This design was run with modified .lib files in place of the original ASAP7 PDK's. Gate delays, capacitances and power were changed (see the excerpt below), so these are not the results of the original ASAP7. The PDK's .lef, .gds and wire RC files are unchanged.

**config.mk**
```make
export PLATFORM = asap7
export DESIGN_NAME = cms_ctrl_axil_bridge
export DESIGN_NICKNAME = d
export VERILOG_FILES = /design/src/rtl/cms_ctrl_axil_bridge.sv
export SDC_FILE = /design/constraint.sdc
export NUM_CORES = 1
export LEC_CHECK = 0
export ABC_AREA = 1
export BUFFER_PORTS_ARGS = -buffer_cell BUFx2_ASAP7_75t_R
export CAP_MARGIN = 20
export CORE_ASPECT_RATIO = 0.75
export CORE_MARGIN = 1.5
export CORE_UTILIZATION = 29
export CORNER = TC
export DETAILED_ROUTE_END_ITERATION = 8
export GPL_TIMING_DRIVEN = 0
export MAX_ROUTING_LAYER = M5
export PLACE_DENSITY_LB_ADDON = 0.25
export SYNTH_ARGS = -nofsm -noshare
export SYNTH_HDL_FRONTEND = slang
export SYNTH_SLANG_ARGS = --single-unit
export TC_NLDM_LIB_FILES = /design/modified/asap7sc7p5t_AO_RVT_TT_nldm_211120.lib /design/modified/asap7sc7p5t_INVBUF_RVT_TT_nldm_220122.lib /design/modified/asap7sc7p5t_OA_RVT_TT_nldm_211120.lib /design/modified/asap7sc7p5t_SIMPLE_RVT_TT_nldm_211120.lib /design/modified/asap7sc7p5t_SEQ_RVT_TT_nldm_220123.lib
```
**constraint.sdc**
```tcl
# times in ps, capacitances in fF
create_clock -name CLK -period 600 [get_ports CLK]
set_clock_uncertainty 10 [all_clocks]
set_input_delay 120 -clock CLK [delete_from_list [all_inputs] [get_ports CLK]]
set_output_delay 120 -clock CLK [all_outputs]
set_load 1 [all_outputs]
```
**src/rtl/cms_ctrl_axil_bridge.sv**
```systemverilog
`timescale 1ns/1ps
// -----------------------------------------------------------------------------
// cms_ctrl_axil_bridge
//
// AXI4-Lite slave that initiates transfers on the continuous monitoring
// system's ctrl port. Each host write becomes a one-cycle ctrl_write_enable
// strobe. Each host read becomes a one-cycle ctrl_read_enable strobe, and the
// returned ctrl_rdata is captured for the R channel. Only one transaction is
// in flight at a time.
//
// Optional build macro: CMS_CTRL_PARTIAL_WRITE_EN
//   defined   : a write with s_wstrb other than all-ones performs a
//               read-modify-write (RMW_READ, RMW_MERGE). wstrb == 0 completes
//               OKAY with no strobes.
//   undefined : a partial-strobe write completes with SLVERR and no strobes.
//
// Ports
//   CLK, RST_N           clock, asynchronous active-low reset
//   s_aw*/s_w*/s_b*      AXI-Lite write address / data / response channels
//   s_ar*/s_r*           AXI-Lite read address / data channels
//   ctrl_addr            ctrl register index (addr[10:3])
//   ctrl_wdata           ctrl write data
//   ctrl_write_enable    one-cycle write strobe
//   ctrl_read_enable     one-cycle read strobe
//   ctrl_rdata           ctrl read data, valid exactly one cycle after the strobe
//   dbg_state            current FSM state encoding
//
// Handshake: every AXI channel transfers on a rising CLK edge where both
// valid and ready are high. The readies are combinational from registered
// state (and, for arready, the current AW/W valids); the responses (bvalid,
// rvalid) are registered and stay high, with stable payload, until the
// matching ready is seen.
// -----------------------------------------------------------------------------
module cms_ctrl_axil_bridge #(
  parameter int AXIL_ADDR_WIDTH = 12,
  parameter int CTRL_ADDR_WIDTH = 8,
  parameter int CTRL_DATA_WIDTH = 64,
  parameter int NUM_CTRL_REGS   = 11
) (
  input  logic                         CLK,
  input  logic                         RST_N,
  input  logic [AXIL_ADDR_WIDTH-1:0]   s_awaddr,
  input  logic                         s_awvalid,
  output logic                         s_awready,
  input  logic [CTRL_DATA_WIDTH-1:0]   s_wdata,
  input  logic [CTRL_DATA_WIDTH/8-1:0] s_wstrb,
  input  logic                         s_wvalid,
  output logic                         s_wready,
  output logic [1:0]                   s_bresp,
  output logic                         s_bvalid,
  input  logic                         s_bready,
  input  logic [AXIL_ADDR_WIDTH-1:0]   s_araddr,
  input  logic                         s_arvalid,
  output logic                         s_arready,
  output logic [CTRL_DATA_WIDTH-1:0]   s_rdata,
  output logic [1:0]                   s_rresp,
  output logic                         s_rvalid,
  input  logic                         s_rready,
  output logic [CTRL_ADDR_WIDTH-1:0]   ctrl_addr,
  output logic [CTRL_DATA_WIDTH-1:0]   ctrl_wdata,
  output logic                         ctrl_write_enable,
  output logic                         ctrl_read_enable,
  input  logic [CTRL_DATA_WIDTH-1:0]   ctrl_rdata,
  output logic [2:0]                   dbg_state
);

  localparam int STRB_WIDTH = CTRL_DATA_WIDTH / 8;
  localparam logic [1:0] RESP_OKAY   = 2'b00;
  localparam logic [1:0] RESP_SLVERR = 2'b10;
  localparam logic [CTRL_ADDR_WIDTH-1:0] NUM_REGS_W = CTRL_ADDR_WIDTH'(NUM_CTRL_REGS);

  typedef enum logic [2:0] {
    ST_IDLE       = 3'd0,
    ST_WR_ISSUE   = 3'd1,
    ST_WR_RESP    = 3'd2,
    ST_RD_ISSUE   = 3'd3,
    ST_RD_CAPTURE = 3'd4,
    ST_RD_RESP    = 3'd5
`ifdef CMS_CTRL_PARTIAL_WRITE_EN
    ,
    ST_RMW_READ   = 3'd6,
    ST_RMW_MERGE  = 3'd7
`endif
  } state_t;

  state_t                       state;
  logic [1:0]                   init_q;     // delays readies to the 2nd edge after reset release
  logic                         aw_full;
  logic                         w_full;
  logic [AXIL_ADDR_WIDTH-1:0]   aw_addr_q;
  logic [CTRL_DATA_WIDTH-1:0]   w_data_q;
  logic [STRB_WIDTH-1:0]        w_strb_q;
  logic                         rd_prio;    // 1: a read wins the next write/read collision
  logic                         err_q;      // current transaction gets SLVERR

  // Address decode: 8-byte aligned, upper bits clear, index in range.
  function automatic logic addr_err(input logic [AXIL_ADDR_WIDTH-1:0] addr);
    return (addr[2:0] != 3'b000) ||
           (addr[AXIL_ADDR_WIDTH-1:11] != '0) ||
           (addr[3 +: CTRL_ADDR_WIDTH] >= NUM_REGS_W);
  endfunction

`ifdef CMS_CTRL_PARTIAL_WRITE_EN
  function automatic logic [CTRL_DATA_WIDTH-1:0] merge_bytes(
    input logic [CTRL_DATA_WIDTH-1:0] old_d,
    input logic [CTRL_DATA_WIDTH-1:0] new_d,
    input logic [STRB_WIDTH-1:0]      strb
  );
    logic [CTRL_DATA_WIDTH-1:0] m;
    m = old_d;
    for (int i = 0; i < STRB_WIDTH; i++) begin
      if (strb[i]) m[8*i +: 8] = new_d[8*i +: 8];
    end
    return m;
  endfunction
`endif

  logic                       idle;
  logic                       ready_en;
  logic                       aw_hs;
  logic                       w_hs;
  logic                       ar_hs;
  logic                       wr_complete;
  logic [AXIL_ADDR_WIDTH-1:0] wr_addr;
  logic [CTRL_DATA_WIDTH-1:0] wr_data;
  logic [STRB_WIDTH-1:0]      wr_strb;
  logic                       wr_addr_err;
  logic                       rd_addr_err;

  assign idle     = (state == ST_IDLE);
  assign ready_en = init_q[1];

  assign s_awready = idle && ready_en && !aw_full;
  assign s_wready  = idle && ready_en && !w_full;
  // A read is only offered when no write is half-collected. When AW and W
  // arrive together with AR, arready doubles as the arbitration grant.
  assign s_arready = idle && ready_en && !aw_full && !w_full &&
                     !(s_awvalid && s_wvalid && !rd_prio);

  assign aw_hs = s_awvalid && s_awready;
  assign w_hs  = s_wvalid  && s_wready;
  assign ar_hs = s_arvalid && s_arready;

  // Write payload as seen at the grant edge: latched copy, or the beat
  // arriving in this very cycle.
  assign wr_addr     = aw_full ? aw_addr_q : s_awaddr;
  assign wr_data     = w_full  ? w_data_q  : s_wdata;
  assign wr_strb     = w_full  ? w_strb_q  : s_wstrb;
  assign wr_complete = (aw_full || aw_hs) && (w_full || w_hs);
  assign wr_addr_err = addr_err(wr_addr);
  assign rd_addr_err = addr_err(s_araddr);

  assign dbg_state = state;

  always_ff @(posedge CLK or negedge RST_N) begin
    if (!RST_N) begin
      state             <= ST_IDLE;
      init_q            <= 2'b00;
      aw_full           <= 1'b0;
      w_full            <= 1'b0;
      aw_addr_q         <= '0;
      w_data_q          <= '0;
      w_strb_q          <= '0;
      rd_prio           <= 1'b0;
      err_q             <= 1'b0;
      s_bresp           <= RESP_OKAY;
      s_bvalid          <= 1'b0;
      s_rdata           <= '0;
      s_rresp           <= RESP_OKAY;
      s_rvalid          <= 1'b0;
      ctrl_addr         <= '0;
      ctrl_wdata        <= '0;
      ctrl_write_enable <= 1'b0;
      ctrl_read_enable  <= 1'b0;
    end else begin
      init_q            <= {init_q[0], 1'b1};
      ctrl_write_enable <= 1'b0;
      ctrl_read_enable  <= 1'b0;

      if (aw_hs) begin
        aw_full   <= 1'b1;
        aw_addr_q <= s_awaddr;
      end
      if (w_hs) begin
        w_full   <= 1'b1;
        w_data_q <= s_wdata;
        w_strb_q <= s_wstrb;
      end

      case (state)
        ST_IDLE: begin
          if (ar_hs) begin
            rd_prio <= 1'b0;
            err_q   <= rd_addr_err;
            state   <= ST_RD_ISSUE;
            if (!rd_addr_err) begin
              ctrl_read_enable <= 1'b1;
              ctrl_addr        <= s_araddr[3 +: CTRL_ADDR_WIDTH];
            end
          end else if (wr_complete) begin
            rd_prio <= 1'b1;
            if (wr_addr_err) begin
              err_q <= 1'b1;
              state <= ST_WR_ISSUE;
            end else if (wr_strb == '1) begin
              err_q             <= 1'b0;
              ctrl_write_enable <= 1'b1;
              ctrl_addr         <= wr_addr[3 +: CTRL_ADDR_WIDTH];
              ctrl_wdata        <= wr_data;
              state             <= ST_WR_ISSUE;
            end
`ifdef CMS_CTRL_PARTIAL_WRITE_EN
            else if (wr_strb == '0) begin
              // Nothing to change: answer OKAY without touching the core.
              err_q <= 1'b0;
              state <= ST_WR_ISSUE;
            end else begin
              err_q            <= 1'b0;
              ctrl_read_enable <= 1'b1;
              ctrl_addr        <= wr_addr[3 +: CTRL_ADDR_WIDTH];
              state            <= ST_RMW_READ;
            end
`else
            else begin
              err_q <= 1'b1;
              state <= ST_WR_ISSUE;
            end
`endif
          end
        end

        ST_WR_ISSUE: begin
          s_bvalid <= 1'b1;
          s_bresp  <= err_q ? RESP_SLVERR : RESP_OKAY;
          state    <= ST_WR_RESP;
        end

        ST_WR_RESP: begin
          if (s_bready) begin
            s_bvalid <= 1'b0;
            aw_full  <= 1'b0;
            w_full   <= 1'b0;
            state    <= ST_IDLE;
          end
        end

        ST_RD_ISSUE: begin
          state <= ST_RD_CAPTURE;
        end

        ST_RD_CAPTURE: begin
          // ctrl_rdata is valid in this cycle, one after the strobe.
          s_rdata  <= err_q ? '0 : ctrl_rdata;
          s_rresp  <= err_q ? RESP_SLVERR : RESP_OKAY;
          s_rvalid <= 1'b1;
          state    <= ST_RD_RESP;
        end

        ST_RD_RESP: begin
          if (s_rready) begin
            s_rvalid <= 1'b0;
            state    <= ST_IDLE;
          end
        end

`ifdef CMS_CTRL_PARTIAL_WRITE_EN
        ST_RMW_READ: begin
          state <= ST_RMW_MERGE;
        end

        ST_RMW_MERGE: begin
          // ctrl_addr still holds the index set by the RMW read strobe.
          ctrl_wdata        <= merge_bytes(ctrl_rdata, w_data_q, w_strb_q);
          ctrl_write_enable <= 1'b1;
          state             <= ST_WR_ISSUE;
        end
`endif

        default: state <= ST_IDLE;
      endcase
    end
  end

endmodule

```
**asap7_excerpts/config.mk**
```make
# From asap7/config.mk (excerpt)
# The design's config.mk overrides what is set with ?=.
export DONT_USE_CELLS          = *x1p*_ASAP7* *xp*_ASAP7*
export DONT_USE_CELLS          += SDF* ICG*
export MIN_ROUTING_LAYER       ?= M2
export MIN_CLK_ROUTING_LAYER   ?= M4
export MAX_ROUTING_LAYER       ?= M7
```
**asap7_excerpts/tech.lef**
```lef
# From asap7/lef/asap7_tech_1x_201209.lef (excerpt)
LAYER M1
  TYPE ROUTING ;
  DIRECTION VERTICAL ;
  PITCH 0.036 ;
  WIDTH 0.018 ;
END M1
LAYER M2
  TYPE ROUTING ;
  DIRECTION HORIZONTAL ;
  WIDTH 0.018 ;
  PITCH 0.045 0.036 ;
END M2
LAYER M3
  TYPE ROUTING ;
  DIRECTION VERTICAL ;
  PITCH 0.036 ;
  WIDTH 0.018 ;
END M3
LAYER M4
  TYPE ROUTING ;
  DIRECTION HORIZONTAL ;
  PITCH 0.048 ;
  WIDTH 0.024 ;
END M4
LAYER M5
  TYPE ROUTING ;
  DIRECTION VERTICAL ;
  PITCH 0.048 ;
  WIDTH 0.024 ;
END M5
LAYER M6
  TYPE ROUTING ;
  DIRECTION HORIZONTAL ;
  PITCH 0.064 ;
  WIDTH 0.032 ;
END M6
LAYER M7
  TYPE ROUTING ;
  DIRECTION VERTICAL ;
  PITCH 0.064 ;
  WIDTH 0.032 ;
  TYPE ROUTING ;
  DIRECTION VERTICAL ;
END M7
# From asap7/lef/asap7sc7p5t_28_R_1x_220121a.lef (excerpt)
SITE asap7sc7p5t
  CLASS CORE ;
  SIZE 0.054 BY 0.270 ;
END asap7sc7p5t
```
**asap7_excerpts/setRC.tcl**
```tcl
# From asap7/setRC.tcl (excerpt)
# kohm/um and fF/um, for estimates until the routed wires are extracted.
set_layer_rc -layer M2 -resistance 4.62311E-02 -capacitance 1.84542E-01
set_layer_rc -layer M3 -resistance 3.63251E-02 -capacitance 1.53955E-01
set_layer_rc -layer M4 -resistance 2.03083E-02 -capacitance 1.89434E-01
set_layer_rc -layer M5 -resistance 1.93005E-02 -capacitance 1.71593E-01
set_layer_rc -layer M6 -resistance 1.18619E-02 -capacitance 1.76146E-01
set_layer_rc -layer M7 -resistance 1.25311E-02 -capacitance 1.47030E-01
set_wire_rc -signal -resistance 3.23151E-02 -capacitance 1.73323E-01
set_wire_rc -clock -resistance 5.13971E-02 -capacitance 1.44549E-01
```
**asap7_excerpts/modified/cells.lib**
```liberty
/* modified .lib: these are not the original PDK's values */
/* An excerpt, not the whole library; the values are the modified ones that the flow read. Cells:
   for some kinds of gate, the type with the most instances after synthesis (run 1). Some cells of
   the worst setup path after synthesis (run 1) are included. Delay tables are given for some arcs
   of that path, cut to the rows and columns near its slews and loads. Further tables are examples,
   with their first few index points only. All files have the units and conditions of the first.
   Other cells, attributes and tables are omitted. */
/* /design/modified/asap7sc7p5t_AO_RVT_TT_nldm_211120.lib (modified) */
library (asap7sc7p5t_AO_RVT_TT_nldm_211120) {
  delay_model : table_lookup;
  capacitive_load_unit (1,ff);
  leakage_power_unit : "1pW";
  time_unit : "1ps";
  voltage_unit : "1V";
  nom_voltage : 0.7;
  lu_table_template (delay_template_7x7_x1) {
    variable_1 : input_net_transition;
    variable_2 : total_output_net_capacitance;
  }
  cell (AO22x1_ASAP7_75t_R) {
    area : 0.13122;
    leakage_power () {
      value : 302.703;
    }
    pin (Y) {
      direction : output;
      function : "(A1 * A2) + (B1 * B2)";
      timing () {
        related_pin : "A1";
        timing_sense : positive_unate;
        timing_type : combinational;
        cell_rise (delay_template_7x7_x1) {
          index_1 ("5, 10");
          index_2 ("0.72, 1.44");
          values ( \
            "26.3692, 30.8723", \
            "27.8547, 32.3545" \
          );
        }
      }
    }
    pin (A1) {
      direction : input;
      capacitance : 0.298629;
    }
    pin (A2) {
      direction : input;
      capacitance : 0.326861;
    }
    pin (B1) {
      direction : input;
      capacitance : 0.317546;
    }
    pin (B2) {
      direction : input;
      capacitance : 0.338754;
    }
  }
}
/* /design/modified/asap7sc7p5t_INVBUF_RVT_TT_nldm_220122.lib (modified) */
library (asap7sc7p5t_INVBUF_RVT_TT_nldm_211120) {
  lu_table_template (delay_template_7x7_x1) {
    variable_1 : input_net_transition;
    variable_2 : total_output_net_capacitance;
  }
  cell (BUFx2_ASAP7_75t_R) {
    area : 0.0729;
    leakage_power () {
      value : 263.302;
    }
    pin (Y) {
      direction : output;
      function : "A";
      timing () {
        related_pin : "A";
        timing_sense : positive_unate;
        timing_type : combinational;
        cell_rise (delay_template_7x7_x1) {
          index_1 ("5, 10, 20");
          index_2 ("1.44, 2.88");
          values ( \
            "13.1971, 15.7809", \
            "14.5824, 17.1119", \
            "17.0999, 19.6466" \
          );
        }
      }
    }
    pin (A) {
      direction : input;
      capacitance : 0.55565;
    }
  }
  cell (INVx1_ASAP7_75t_R) {
    area : 0.04374;
    leakage_power () {
      value : 135.571;
    }
    pin (Y) {
      direction : output;
      function : "!A";
      timing () {
        related_pin : "A";
        timing_sense : negative_unate;
        timing_type : combinational;
        cell_fall (delay_template_7x7_x1) {
          index_1 ("10, 20, 40");
          index_2 ("1.44, 2.88, 5.76, 11.52");
          values ( \
            "7.01012, 10.2374, 16.6629, 29.5051", \
            "9.22827, 12.6972, 19.1109, 32.0153", \
            "12.2976, 16.9624, 24.1838, 37.0219" \
          );
        }
      }
    }
    pin (A) {
      direction : input;
      capacitance : 0.725316;
    }
  }
}
/* /design/modified/asap7sc7p5t_OA_RVT_TT_nldm_211120.lib (modified) */
library (asap7sc7p5t_OA_RVT_TT_nldm_211120) {
  lu_table_template (delay_template_7x7_x1) {
    variable_1 : input_net_transition;
    variable_2 : total_output_net_capacitance;
  }
  power_lut_template (power_template_7x7_x1) {
    variable_1 : input_transition_time;
    variable_2 : total_output_net_capacitance;
  }
  cell (OAI21x1_ASAP7_75t_R) {
    area : 0.11664;
    leakage_power () {
      value : 212.929;
    }
    pin (Y) {
      direction : output;
      function : "(!A1 * !A2) + (!B)";
      timing () {
        related_pin : "A2";
        timing_sense : negative_unate;
        timing_type : combinational;
        cell_rise (delay_template_7x7_x1) {
          index_1 ("5, 10");
          index_2 ("0.72, 1.44, 2.88");
          values ( \
            "8.57573, 10.9297, 15.6012", \
            "9.70345, 12.064, 16.7521" \
          );
        }
      }
      internal_power () {
        related_pin : "B";
        when : "(!A1 * A2)";
        rise_power (power_template_7x7_x1) {
          index_1 ("5, 10");
          index_2 ("0.72, 1.44, 2.88");
          values ( \
            "0.43182, 0.436458, 0.443911", \
            "0.419242, 0.427642, 0.430695" \
          );
        }
      }
    }
    pin (A1) {
      direction : input;
      capacitance : 0.934416;
    }
    pin (A2) {
      direction : input;
      capacitance : 0.800097;
    }
    pin (B) {
      direction : input;
      capacitance : 1.05058;
    }
  }
}
/* /design/modified/asap7sc7p5t_SIMPLE_RVT_TT_nldm_211120.lib (modified) */
library (asap7sc7p5t_SIMPLE_RVT_TT_nldm_211120) {
  lu_table_template (delay_template_7x7_x1) {
    variable_1 : input_net_transition;
    variable_2 : total_output_net_capacitance;
  }
  power_lut_template (power_template_7x7_x1) {
    variable_1 : input_transition_time;
    variable_2 : total_output_net_capacitance;
  }
  cell (AND3x1_ASAP7_75t_R) {
    area : 0.08748;
    leakage_power () {
      value : 261.976;
    }
    pin (Y) {
      direction : output;
      function : "(A * B * C)";
      timing () {
        related_pin : "A";
        timing_sense : positive_unate;
        timing_type : combinational;
        cell_rise (delay_template_7x7_x1) {
          index_1 ("5, 10, 20");
          index_2 ("0.72, 1.44");
          values ( \
            "20.37, 23.8876", \
            "21.5751, 25.1367", \
            "24.2405, 27.6998" \
          );
        }
      }
    }
    pin (A) {
      direction : input;
      capacitance : 0.518984;
    }
    pin (B) {
      direction : input;
      capacitance : 0.486653;
    }
    pin (C) {
      direction : input;
      capacitance : 0.486015;
    }
  }
  cell (NAND2x1_ASAP7_75t_R) {
    area : 0.08748;
    leakage_power () {
      value : 188.857;
    }
    pin (Y) {
      direction : output;
      function : "(!A) + (!B)";
      timing () {
        related_pin : "A";
        timing_sense : negative_unate;
        timing_type : combinational;
        cell_fall (delay_template_7x7_x1) {
          index_1 ("5, 10, 20");
          index_2 ("0.72, 1.44, 2.88");
          values ( \
            "7.62936, 9.77731, 14.0044", \
            "8.98858, 11.1594, 15.4102", \
            "10.8494, 13.4037, 17.9395" \
          );
        }
      }
      internal_power () {
        related_pin : "B";
        rise_power (power_template_7x7_x1) {
          index_1 ("5, 10, 20");
          index_2 ("0.72, 1.44");
          values ( \
            "0.178383, 0.185479", \
            "0.171366, 0.176925", \
            "0.164423, 0.168653" \
          );
        }
      }
    }
    pin (A) {
      direction : input;
      capacitance : 1.11891;
    }
    pin (B) {
      direction : input;
      capacitance : 1.11907;
    }
  }
  cell (NAND3x2_ASAP7_75t_R) {
    area : 0.2916;
    pin (Y) {
      direction : output;
      function : "(!A) + (!B) + (!C)";
      timing () {
        related_pin : "C";
        timing_sense : negative_unate;
        timing_type : combinational;
        cell_rise (delay_template_7x7_x1) {
          index_1 ("5, 10, 20, 40");
          index_2 ("1.44, 2.88, 5.76");
          values ( \
            "14.7978, 17.9328, 24.0345", \
            "16.5695, 19.7586, 25.9504", \
            "20.2842, 23.3343, 29.5435", \
            "27.2983, 31.0007, 37.2428" \
          );
        }
      }
    }
    pin (A) {
      direction : input;
      capacitance : 2.98754;
    }
    pin (B) {
      direction : input;
      capacitance : 2.92034;
    }
    pin (C) {
      direction : input;
      capacitance : 2.69468;
    }
  }
  cell (NOR2x1_ASAP7_75t_R) {
    area : 0.08748;
    leakage_power () {
      value : 114.888;
    }
    pin (Y) {
      direction : output;
      function : "(!A * !B)";
      timing () {
        related_pin : "A";
        timing_sense : negative_unate;
        timing_type : combinational;
        cell_rise (delay_template_7x7_x1) {
          index_1 ("5, 10");
          index_2 ("0.72, 1.44");
          values ( \
            "11.5852, 15.0874", \
            "13.4621, 16.9919" \
          );
        }
      }
    }
    pin (A) {
      direction : input;
      capacitance : 0.791074;
    }
    pin (B) {
      direction : input;
      capacitance : 0.803572;
    }
  }
  cell (OR4x1_ASAP7_75t_R) {
    area : 0.10206;
    leakage_power () {
      value : 135.017;
    }
    pin (Y) {
      direction : output;
      function : "(A) + (B) + (C) + (D)";
      timing () {
        related_pin : "A";
        timing_sense : positive_unate;
        timing_type : combinational;
        cell_rise (delay_template_7x7_x1) {
          index_1 ("5, 10");
          index_2 ("0.72, 1.44");
          values ( \
            "14.1713, 17.3903", \
            "15.951, 19.1547" \
          );
        }
      }
    }
    pin (A) {
      direction : input;
      capacitance : 0.590213;
    }
    pin (B) {
      direction : input;
      capacitance : 0.546336;
    }
    pin (C) {
      direction : input;
      capacitance : 0.542299;
    }
    pin (D) {
      direction : input;
      capacitance : 0.56156;
    }
  }
  cell (TIEHIx1_ASAP7_75t_R) {
    area : 0.04374;
    leakage_power () {
      value : 1.26264;
    }
    pin (H) {
      direction : output;
      function : "1";
    }
  }
}
/* /design/modified/asap7sc7p5t_SEQ_RVT_TT_nldm_220123.lib (modified) */
library (asap7sc7p5t_SEQ_RVT_TT_nldm_220123) {
  lu_table_template (delay_template_7x7) {
    variable_1 : input_net_transition;
    variable_2 : total_output_net_capacitance;
  }
  power_lut_template (passive_power_template_7x1) {
    variable_1 : input_transition_time;
  }
  cell (DFFASRHQNx1_ASAP7_75t_R) {
    area : 0.37908;
    leakage_power () {
      value : 556.911;
    }
    pin (QN) {
      direction : output;
      function : "IQN";
      timing () {
        related_pin : "CLK";
        timing_sense : non_unate;
        timing_type : rising_edge;
        cell_rise (delay_template_7x7) {
          index_1 ("5, 10, 20");
          index_2 ("0.72, 1.44, 2.88");
          values ( \
            "38.4645, 42.3544, 48.7512", \
            "39.758, 43.6467, 50.0478", \
            "42.2746, 46.1762, 52.5704" \
          );
        }
      }
    }
    pin (CLK) {
      direction : input;
      capacitance : 0.495302;
      internal_power () {
        when : "(!D * !RESETN * !SETN * !QN)";
        rise_power (passive_power_template_7x1) {
          index_1 ("5, 10");
          values ( \
            "0.288375, 0.285237" \
          );
        }
      }
    }
    pin (D) {
      direction : input;
      capacitance : 0.600997;
    }
    pin (RESETN) {
      direction : input;
      capacitance : 0.791575;
    }
    pin (SETN) {
      direction : input;
      capacitance : 1.15501;
    }
    ff (IQN,IQNN) {
      clear : "!SETN";
      clocked_on : "CLK";
      next_state : "!D";
      preset : "!RESETN";
    }
  }
}
```
# results with the modified .lib
# --- Cells and area after synthesis (run 1), for the excerpt's cell types ---
synth_cell_usage:
  columns: ["cell", "count", "area_um2"]
  rows:
  - ["DFFASRHQNx1", 235, 89.084]
  - ["INVx1", 174, 7.611]
  - ["NAND2x1", 156, 13.647]
  - ["OAI21x1", 150, 17.496]
  - ["AO22x1", 65, 8.529]
  - ["BUFx2", 55, 4.010]
  - ["NOR2x1", 19, 1.662]
  - ["AND3x1", 17, 1.487]
  - ["OR4x1", 2, 0.204]
  - ["NAND3x2", 1, 0.292]
  - ["TIEHIx1", 1, 0.044]
  - ["types not in the excerpt (20)", 209, 22.657]
  - ["all cells", 1084, 166.722]

# --- Worst setup path after synthesis (run 1), arc by arc ---
# Ideal clock, no wire load.
synth_path_start:
  kind: "input-to-output"
  input_arrival_ps: 120.0
synth_path_arcs:
  columns: ["cell", "arc", "edge_in_out", "input_slew_ps", "fanout", "output_load_fF", "cell_delay_ps"]
  rows:
  - ["NAND2x1", "A->Y", "rise->fall", 0.0, 1, 0.80, 6.5]
  - ["OAI21x1", "A2->Y", "fall->rise", 8.0, 1, 0.73, 9.3]
  - ["INVx1", "A->Y", "rise->fall", 12.0, 1, 2.56, 10.0]
  - ["NAND3x2", "C->Y", "fall->rise", 13.5, 3, 3.15, 21.6]
  - ["INVx1", "A->Y", "rise->fall", 27.9, 8, 4.34, 17.8]
synth_path_end:
  arrival_time_ps: 185.2
  required_ps: 470.0
  path_slack_ps: 284.8

# results with the modified .lib
==> impl_results.md, run 1 <==
- Tot Pwr: 2092 uW
- Reg2reg start: dbg_state[2]
- Synth area leader: DFFASRHQNx1
- H-Tree Depth: 1
- Hold path start: init_q[0]
- FF-to-FF path depth: 9
- Share of cells above drive strength 1: 34.78%
- Via density: 6.487
- Slew @ Worst Pin: 182.7 ps
- Hold endpoint: init_q[1]
- Core Box Area: 567.3 um^2
- Sequential Power Share: 37.1%
- PortBufs: 314
- Switching Fraction: 32.91%
- Syn Inst Count: 1084
- Gr busiest metal: M2
- Final setup TNS: 0 ps
- Clock transition at path regs: 12 ps
- Worst reg2reg endpoint: ctrl_wdata[59]
- Initial Utilization: 29.39%
- Slowest CP cell: DFFASRHQNx1
- Simple-gate share of the synthesized area: 11.99%
- Minimum clock period: 376.8 ps
- Worst Setup End Kind: primary output
- Dpl hpwl: 3.382 mm
- Slew Viols, Final: 0
- Via count: 12.00k
- Hold Vio Cnt, Final: 0
- Crit path max-delay family: simple AND/OR/NAND/NOR gates
- CP Max Fanout: 8
- Post-Route WL: 4.484 mm
- DRC errors left: 0
- Synth area leaders: DFFASRHQNx1 53%, OAI21x1 10%, OA21x2 8.9%, NAND2x1 8.2%, AO22x1 5.1%
- Int Pwr: 1403 uW
- Layout area overhead: 27.04%
- Sequential area share after synthesis: 53.43%
- Most used DFF post-synth: DFFASRHQNx1
- Ports: 317
- M3 capacity usage during global routing: 13.56%
- CTS tree: built
- Worst endpoint required time: 470 ps
- WP buf/inv: 2
- Worst skew pair latency: 64 ps
- # fillers: 2812
- Clk network pwr share: 17.9%
- LEAKAGE: 0.2922 uW
- Register area: 89.08 um^2
- M4 GRT Util: 2.191%
- Final period utilization: 62.80%
- Compound-Gate Fraction of Synth Area: 25.79%
- Avg Cell Area, Syn: 0.1538 um^2
- CP arrival: 247 ps
- Final ANT Viol Nets: 0
- Top cells by count, synth: 235 x DFFASRHQNx1, 174 x INVx1, 156 x NAND2x1, 150 x OAI21x1, 146 x OA21x2
- CTS root buffer: BUFx8
- Post-CTS Resized: 0
- Relative slew slack: 42.90%
- Distinct cells, synth: 31
- Async set or reset register ratio after synthesis: 100.0%
- Post-synthesis adder-cell area fraction: 0%
- Crit path cell chain: AND4x2 > NAND3x2 > INVx1 > BUFx2
- Total power divided by cell area: 9878 nW/um^2
- Hold Path Cell Cnt: 1
- Worst reg-to-reg setup slack: 305 ps
- Vias in the first global route: 11.19k
- Design area: 211.8 um^2
- Cell Area, Placed: 206.9 um^2
- VDD IR max: 2.998 mV
- Area of the multi-input gates: 62.99 um^2
- FMAX: 2654 MHz
- Synth warn: 1
- First-pass GRT wire length: 6.700 mm
- RSZ-0062 raised after global routing: false
- Detail-routed net length per standard cell: 2.424 um
- Leading cell type by number of instances after synthesis: DFFASRHQNx1
- GPL Wtd Cong: 0.6068
- Max-cap violations: 0
- M2 GRT Util: 16.71%
- Clock Path Buffers: 3
- # hold bufs at CTS: 0
- Die width: 30.69 um
- Xor-xnor portion of the synthesized cell area: 0%
- Setup bufs post-CTS: 0
- Mapped Area: 166.7 um^2
- Maximum number of pins on one net before global-route repair: 84
- Sw power: 688.5 uW
- Cts bufs inserted: 15
- Row Count: 76
- Yosys top cell area share: 53.43%
- Die H: 23.77 um
- Comb power frac: 45.0%
- GR Overflow Total: 0
- Critical Path Max Stage Delay: 61 ps
- Number of synthesized register bits: 235
- Initial DRC count: 230
- Initial DRT Pass Iterations: 4
- Ant. Diodes: 0
- Hold Path Class: register to register
- Startpoint types: register
- Final Setup Violations: 0
- Crit Path Class: register to primary output
- GRT Total Usage: 9.467%
- Status: finished, final reports clean
- CTS sink cnt: 235
- Die footprint: 729.3 um^2
- Post-layout net count: 1821
- Largest family of logic cells by synthesized area: compound AO/OA/AOI/OAI gates
==> metal layers <==
layer,routed length [um],vias to the layer above
M7,0,-
M6,0,0
M5,417,0
M4,307,285
M3,1990,611
M2,1769,6718
M1,-,4387
==> worst max path at each step <==
| stage | slack (ps) | cells after the start | startpoint | to |
|---|---|---|---|---|
| 6_report | 223 | 4 | dbg_state[2] | s_arready |
| 5_1_grt | 209 | 4 | dbg_state[2] | s_arready |
| 4_1_cts | 219 | 6 | w_full | s_wready |
| 3_5_place_dp | 234 | 7 | s_awvalid | s_arready |
| 3_3_place_gp | 82 | 1 | RST_N | ctrl_wdata[51] |
| 2_1_floorplan | 285 | 5 | s_awvalid | s_arready |
==> kinds of logic (layout without fill, tap and decap cells) <==
| kind of cell | count (synthesis) | in the layout |
|---|---|---|
| AO/OA/AOI/OAI | 380 | 380 |
| buffers and inverters | 250 | 589 |
| flip-flops | 235 | 235 |
| other | 2 | 238 |
| AND/OR/NAND/NOR | 217 | 217 |
==> state kept, by name (all words and copies together), names as in the netlist, 2 cells and up <==
| register | count |
|---|---|
| dbg_state | 3 |
| w_strb_q | 8 |
| init_q | 2 |
| w_data_q | 64 |
| ctrl_addr | 8 |
| ctrl_wdata | 64 |
| s_rdata | 64 |
| aw_addr_q | 12 |
==> metrics by stage <==
stage	utilization [%]	cells	hold WS (ps)	worst slack [ps]
2_1_floorplan	-	1320	24.16	284.8
3_3_place_gp	36.22	1825	25.04	81.66
3_5_place_dp	36.47	1828	24.68	234.4
4_1_cts	37.33	1850	24.42	218.7
5_1_grt	37.33	1850	24.90	209.4
6_report	37.33	1850	23.64	223.2
==> worst reg2reg max path: stages (launching register included) <==
cell	delay (ps)
DFFASRHQNx1	61
AND4x2	58
NAND3x2	22
OAI21x1	13
INVx1	12
NAND2x2	17
BUFx3	27
BUFx3	36
OAI21x1	15
OAI21x1	7
==> power by group through the flow <==
stage / registers (uW) / logic, uW / clock network, uW
final: 777 / 941 / 375
after global routing: 786 / 993 / 399
after CTS: 778 / 950 / 385
after detailed placement: 786 / 945 / 0
after global placement: 788 / 939 / 0
after floorplan: 777 / 710 / 0
==> cell type report <==
| class | instances | area share (%) |
|---|---|---|
| Sequential cell | 235 | 42.06 |
| Multi-Input combinational cell | 597 | 29.74 |
| Timing Repair Buffer | 317 | 11.46 |
| Tie cell | 238 | 4.915 |
| Inverter | 176 | 3.648 |
| Buffer | 74 | 3.228 |
| Tap cell | 191 | 2.630 |
| Clock buffer | 18 | 2.210 |
| Clock inverter | 4 | 0.1101 |
==> layout by cell type (no fill, tap or decap), types with 3 or more instances in the layout <==
master       instances
OAI21x1            150
BUFx8                3
BUFx2              369
BUFx12f              6
BUFx3               11
BUFx16f             12
AO21x1              12
TIEHIx1            236
NAND2x1            156
AND3x1              17
AND2x2               8
AO22x1              65
BUFx24               3
NAND3x1              4
NOR2x1              19
DFFASRHQNx1        235
OA21x2             146
INVx2                6
NOR2x2               3
BUFx6f               3
OAI22x1              4
INVx1              174
Note: power is estimated with default switching activity, not from simulation.
==> run 2: changes to the inputs <==
==> constraint.sdc (replaced) <==
# times in ps, capacitances in fF
create_clock -name CLK -period 365 [get_ports CLK]
set_clock_uncertainty 10 [all_clocks]
set_input_delay 73 -clock CLK [delete_from_list [all_inputs] [get_ports CLK]]
set_output_delay 73 -clock CLK [all_outputs]
set_load 1 [all_outputs]
# results with the modified .lib
==> impl_results.md, run 2 (synthesis gave the netlist of run 1 again) <==
- Status: finished, final reports clean (unchanged)
- Uppermost layer routed: M5 (unchanged)
- Worst endpoint required time: 282 ps (was 470 ps)
- # fillers: 2813 (was 2812)
- Ant. Diodes: 0 (unchanged)
- Initial DRT Pass Iterations: 4 (unchanged)
- Worst skew pair latency: 64 ps (about the same)
- Hold Path Class: input port to asynchronous set/reset pin (was register to register)
- Most frequent cells in the layout: 370 x BUFx2, 236 x TIEHIx1, 235 x DFFASRHQNx1, 174 x INVx1, 156 x NAND2x1 (was 369 x BUFx2, 236 x TIEHIx1, 235 x DFFASRHQNx1, 174 x INVx1, 156 x NAND2x1)
- Hold WS: 7.774 ps (was 23.64 ps)
- Final core occ: 37.35% (was 37.33%)
- DRC errors left: 0 (unchanged)
- Dpl hpwl: 3.382 mm (unchanged)
- Placed cell count: 1828 (unchanged)
- CTS tree: built (unchanged)
- GRT Total Usage: 9.466% (was 9.467%)
- Initial DRC count: 219 (was 230)
- Vias in the first global route: 11.20k (was 11.19k)
- RSZ-0062 raised after global routing: false (unchanged)
- CTS sink cnt: 235 (unchanged)
- CP Launch Point: dbg_state[2] (unchanged)
- Share of cells above drive strength 1: 34.82% (was 34.78%)
- Post-layout net count: 1822 (was 1821)
- Hold Vio Cnt, Final: 0 (unchanged)
- Relative slew slack: 42.66% (was 42.90%)
- Top flop regs: ctrl_wdata: 64 flops, s_rdata: 64 flops, w_data_q: 64 flops (unchanged)
- Final setup TNS: 0 ps (unchanged)
- Final ANT Viol Nets: 0 (unchanged)
- Ports: 317 (unchanged)
- H-Tree Depth: 1 (unchanged)
- Worst Setup End Kind: primary output (unchanged)
- Post-Route WL: 4.488 mm (was 4.484 mm)
- Minimum clock period: 329.7 ps
- Reg2reg start: dbg_state[2] (unchanged)
- Final Setup Violations: 0 (unchanged)
- Initial Utilization: 29.39% (unchanged)
- M4 wire length: 307 um (unchanged)
- FMAX: 3033 MHz
- Commonest non-fill, non-tap cell in the layout: BUFx2 (unchanged)
- LEAKAGE: 0.2924 uW (was 0.2922 uW)
- PortBufs: 314 (unchanged)
- Die footprint: 729.3 um^2 (unchanged)
- Worst setup path end: s_arready (unchanged)
- GPL Wtd Cong: 0.6068 (unchanged)
- Die width: 30.69 um (unchanged)
- Worst reg-to-reg setup slack: 71 ps (was 305 ps)
- Core Box Area: 567.3 um^2 (unchanged)
- Maximum number of pins on one net before global-route repair: 84 (unchanged)
- Wl on M2: 1.772 mm (was 1.769 mm)
- Slew Viols, Final: 0 (unchanged)
- First-pass GRT wire length: 6.700 mm (unchanged)
- Via density: 6.492 (was 6.487)
- Final period utilization: 90.33%
- VDD IR max: 4.926 mV (was 2.998 mV)
- Post-CTS Resized: 0 (unchanged)
- Post-Layout Cell Count: 1851 (was 1850)
- Clock transition at path regs: 12 ps (about the same)
- Crit Path Class: register to primary output (unchanged)
- Via count: 12.02k (was 12.00k)
- Row Count: 76 (unchanged)
- Layout area overhead: 27.08% (was 27.04%)
- FF-to-FF path depth: 9 (unchanged)
- GR Overflow Total: 0 (unchanged)
- CP arrival: 247 ps (about the same)
- Cts bufs inserted: 15 (unchanged)
- Detail-routed net length per standard cell: 2.425 um (was 2.424 um)
- CP Max Fanout: 8 (unchanged)
- Total length of routed M3 wires: 1.990 mm (unchanged)
- Die H: 23.77 um (unchanged)
- Startpoint types: register (unchanged)
- Worst reg2reg endpoint: ctrl_wdata[59] (unchanged)
- Clock Path Buffers: 3 (unchanged)
- Max-cap violations: 0 (unchanged)
- CTS root buffer: BUFx8 (unchanged)
- Slew @ Worst Pin: 183.5 ps (was 182.7 ps)
- Total power divided by cell area: 16240 nW/um^2 (was 9878 nW/um^2)
-- run 2: changes by cell type in the layout (fill, tap and decap cells not counted), sizes merged --
| cell | change |
|---|---|
| BUF | +1 |
-- run 2: where the power goes --
| group | switching (uW) | internal (uW) | total (uW) |
|---|---|---|---|
| registers | 143 | 1130 | 1280 |
| logic | 710 | 836 | 1550 |
| clock network | 279 | 338 | 617 |
-- run 2: stage by stage --
stage	power (uW)	area (um^2)	worst slack (ps)
CTS	3473	211.9	30.68
floorplan	2445	177.0	108.2
global placement	2838	205.5	-106.3
global route	3580	211.9	21.36
detailed placement	2846	206.9	59.65
finish	3440	211.9	35.29
-- run 2: cell type report --
type                    instances  area, um^2  share of cell area [%]
flip-flops and latches        235       89.08                   42.05
multi-input cells             597       62.99                   29.73
repair buffers                318       24.35                   11.49
tie cells                     238       10.41                   4.913
inverters                     176       7.727                   3.647
plain buffers                  74       6.838                   3.227
well taps                     191       5.570                   2.629
clock buffers                  18       4.680                   2.209
clock inverters                 4      0.2333                  0.1101
-- run 2: layer usage --
metal  global-route usage [%]  vias up
M7                          -        -
M6                          -        0
M5                      3.439        0
M4                      2.191      283
M3                      13.56      626
M2                      16.70     6718
M1                          -     4389
-- run 2: worst min-delay path by stage --
stage              start           end  slack (ps)  depth (start not counted)
6_report           RST_N  aw_addr_q[0]           8                          2
5_1_grt            RST_N  aw_addr_q[9]           4                          2
4_1_cts            RST_N  aw_addr_q[0]           4                          2
3_5_place_dp   init_q[0]     init_q[1]          25                          1
3_3_place_gp   init_q[0]     init_q[1]          25                          1
2_1_floorplan  init_q[0]     init_q[1]          24                          1
-- run 2: repair_timing --
action	in CTS	in global routing
hold endpoints to repair	15	0
hold buffers	1	0
setup buffers	0	0
setup endpoints to repair	0	0
-- run 2: worst max-delay path, stage by stage (launching register included) --
cell and delay [ps]:
DFFASRHQNx1 61, AND4x2 57, NAND3x2 20, INVx1 22, BUFx2 20
==> run 3: changes to the inputs <==
--- a/config.mk
+++ b/config.mk
@@ -6,9 +6,9 @@
 export NUM_CORES = 1
 export LEC_CHECK = 0
 export ABC_AREA = 1
-export BUFFER_PORTS_ARGS = -buffer_cell BUFx2_ASAP7_75t_R
+export BUFFER_PORTS_ARGS = -buffer_cell BUFx4_ASAP7_75t_R
 export CAP_MARGIN = 20
-export CORE_ASPECT_RATIO = 0.75
+export CORE_ASPECT_RATIO = 0.9
 export CORE_MARGIN = 1.5
 export CORE_UTILIZATION = 29
 export CORNER = TC
# results with the modified .lib
==> impl_results.md, run 3 (synthesis gave the netlist of run 1 again) <==
- CTS sink cnt: 235 (unchanged)
- Initial DRT Pass Iterations: 3 (was 4)
- Status: finished, final reports clean (unchanged)
- Relative slew slack: 39.55% (was 42.66%)
- Minimum clock period: 334.5 ps (was 329.7 ps)
- Clock transition at path regs: 14 ps (was 12 ps)
- Crit path max-delay family: buffers and inverters (was simple AND/OR/NAND/NOR gates)
- Post-Route WL: 4.466 mm (was 4.488 mm)
- Startpoint types: register (unchanged)
- GPL Wtd Cong: 0.6134 (was 0.6068)
- Area of the multi-input gates: 62.99 um^2 (unchanged)
- Share of cells above drive strength 1: 35.05% (was 34.82%)
- Die footprint: 728.0 um^2 (was 729.3 um^2)
- Layout area overhead: 34.25% (was 27.08%)
- RSZ-0062 raised after global routing: false (unchanged)
- WP buf/inv: 5 (was 2)
- Clock Path Buffers: 3 (unchanged)
- H-Tree Depth: 1 (unchanged)
- Setup WS post-layout: 30.54 ps (was 35.29 ps)
- Worst skew pair latency: 66 ps (was 64 ps)
- First-pass GRT wire length: 6.745 mm (was 6.700 mm)
- Die H: 25.75 um (was 23.77 um)
- VDD IR max: 7.332 mV (was 4.926 mV)
- Ant. Diodes: 0 (unchanged)
- Final Setup Violations: 0 (unchanged)
- Commonest non-fill, non-tap cell in the layout: BUFx4 (was BUFx2)
- Total power divided by cell area: 16720 nW/um^2 (was 16240 nW/um^2)
- Crit path cell chain: BUFx2 > BUFx2 > BUFx2 > NAND2x1 > INVx1 > BUFx4 (was AND4x2 > NAND3x2 > INVx1 > BUFx2)
- Most frequent cells in the layout: 313 x BUFx4, 236 x TIEHIx1, 235 x DFFASRHQNx1, 174 x INVx1, 156 x NAND2x1 (was 370 x BUFx2, 236 x TIEHIx1, 235 x DFFASRHQNx1, 174 x INVx1, 156 x NAND2x1)
- Vias in the first global route: 11.30k (was 11.20k)
- CP Max Fanout: 10 (was 8)
- Slowest CP cell: DFFASRHQNx1 (unchanged)
- CTS tree: built (unchanged)
- Cell mode on critical path: BUFx2
- LEAKAGE: 0.3392 uW (was 0.2924 uW)
- # fillers: 2806 (was 2813)
- Die width: 28.27 um (was 30.69 um)
- CTS root buffer: BUFx8 (unchanged)
- Final period utilization: 91.63% (was 90.33%)
- Core Box Area: 565.1 um^2 (was 567.3 um^2)
- Cts bufs inserted: 16 (was 15)
- Setup bufs post-CTS: 0 (unchanged)
- Critical Path Max Stage Delay: 41 ps (was 61 ps)
- Register area: 89.08 um^2 (unchanged)
- Post-CTS Resized: 0 (unchanged)
- GRT Total Usage: 9.516% (was 9.466%)
- DRC errors left: 0 (unchanged)
- Initial Utilization: 29.50% (was 29.39%)
- FMAX: 2990 MHz (was 3033 MHz)
- Post-layout net count: 1823 (was 1822)
- PortBufs: 314 (unchanged)
- Ports: 317 (unchanged)
- Hold Vio Cnt, Final: 0 (unchanged)
- Initial DRC count: 169 (was 219)
- Worst Setup End Kind: primary output (unchanged)
- Detail-routed net length per standard cell: 2.383 um (was 2.425 um)
- Via density: 6.382 (was 6.492)
- Top flop regs: ctrl_wdata: 64 flops, s_rdata: 64 flops, w_data_q: 64 flops (unchanged)
- Hold Path Class: input port to asynchronous set/reset pin (unchanged)
- Slew Viols, Final: 0 (unchanged)
- Slew @ Worst Pin: 193.4 ps (was 183.5 ps)
- Via count: 11.96k (was 12.02k)
- Max-cap violations: 0 (unchanged)
- Maximum number of pins on one net before global-route repair: 72 (was 84)
- Row Count: 83 (was 76)
- Crit Path Class: register to primary output (unchanged)
- Final core occ: 39.61% (was 37.35%)
- CP arrival: 251 ps (was 247 ps)
- Dpl hpwl: 3.388 mm (was 3.382 mm)
- Post-place setup slack: 51.74 ps (was 59.65 ps)
- GR Overflow Total: 0 (unchanged)
- Final setup TNS: 0 ps (unchanged)
- Worst endpoint required time: 282 ps (about the same)
- Final ANT Viol Nets: 0 (unchanged)
run 3: changes by cell type in the layout (fill, tap and decap cells not counted), sizes merged:
cell | previous run | this run
BUF | 410 | 415
CKINVDC | 0 | 1
run 3: timing repair:
item | CTS | global route
setup endpoints to repair | 0 | 0
hold buffers | 1 | 0
hold endpoints to repair | 8 | 0
run 3: report_power, final:
group	internal, uW	total [uW]	switching (uW)
logic	960	1670	708
registers	1130	1280	143
clock network	489	798	309
total	2580	3740	1160
run 3: layout make-up:
type / count / area share [%]
clock inverters: 5 / 0.2931
flip-flops and latches: 235 / 39.80
repair buffers: 318 / 14.96
inverters: 176 / 3.452
plain buffers: 74 / 3.055
clock buffers: 23 / 2.944
multi-input cells: 597 / 28.14
well taps: 208 / 2.710
tie cells: 238 / 4.651
run 3: path summary, 6_finish.rpt:
check | cells past startpoint | end | from | slack, ps
max | 6 | s_wready | w_full | 31
min | 2 | ctrl_wdata[3] | RST_N | 8
max reg2reg | 9 | ctrl_wdata[2] | aw_full | 67
min reg2reg | 1 | init_q[1] | init_q[0] | 20
max in group asynchronous | 3 | s_rdata[31] | RST_N | 220
min in group CLK | 1 | init_q[1] | init_q[0] | 20
run 3: routing by layer:
metal  global-route usage, %  up-vias  wire (um)
M2                     16.21     6666       1721
M1                         -     4396          -
M5                     3.955        0        415
M6                         -        0          0
M4                     2.473      275        356
M3                     13.54      623       1973
M7                         -        -          0
run 3: stage by stage:
step           cell area [um^2]  std cells  hold slack (ps)  total power [uW]
2_1_floorplan             177.0       1320            24.16              2445
3_3_place_gp              215.2       1842            25.21              2958
3_5_place_dp              216.5       1845            25.34              2968
4_1_cts                   223.8       1874            6.888              3779
5_1_grt                   223.8       1874            3.638              3881
6_report                  223.8       1874            7.994              3743
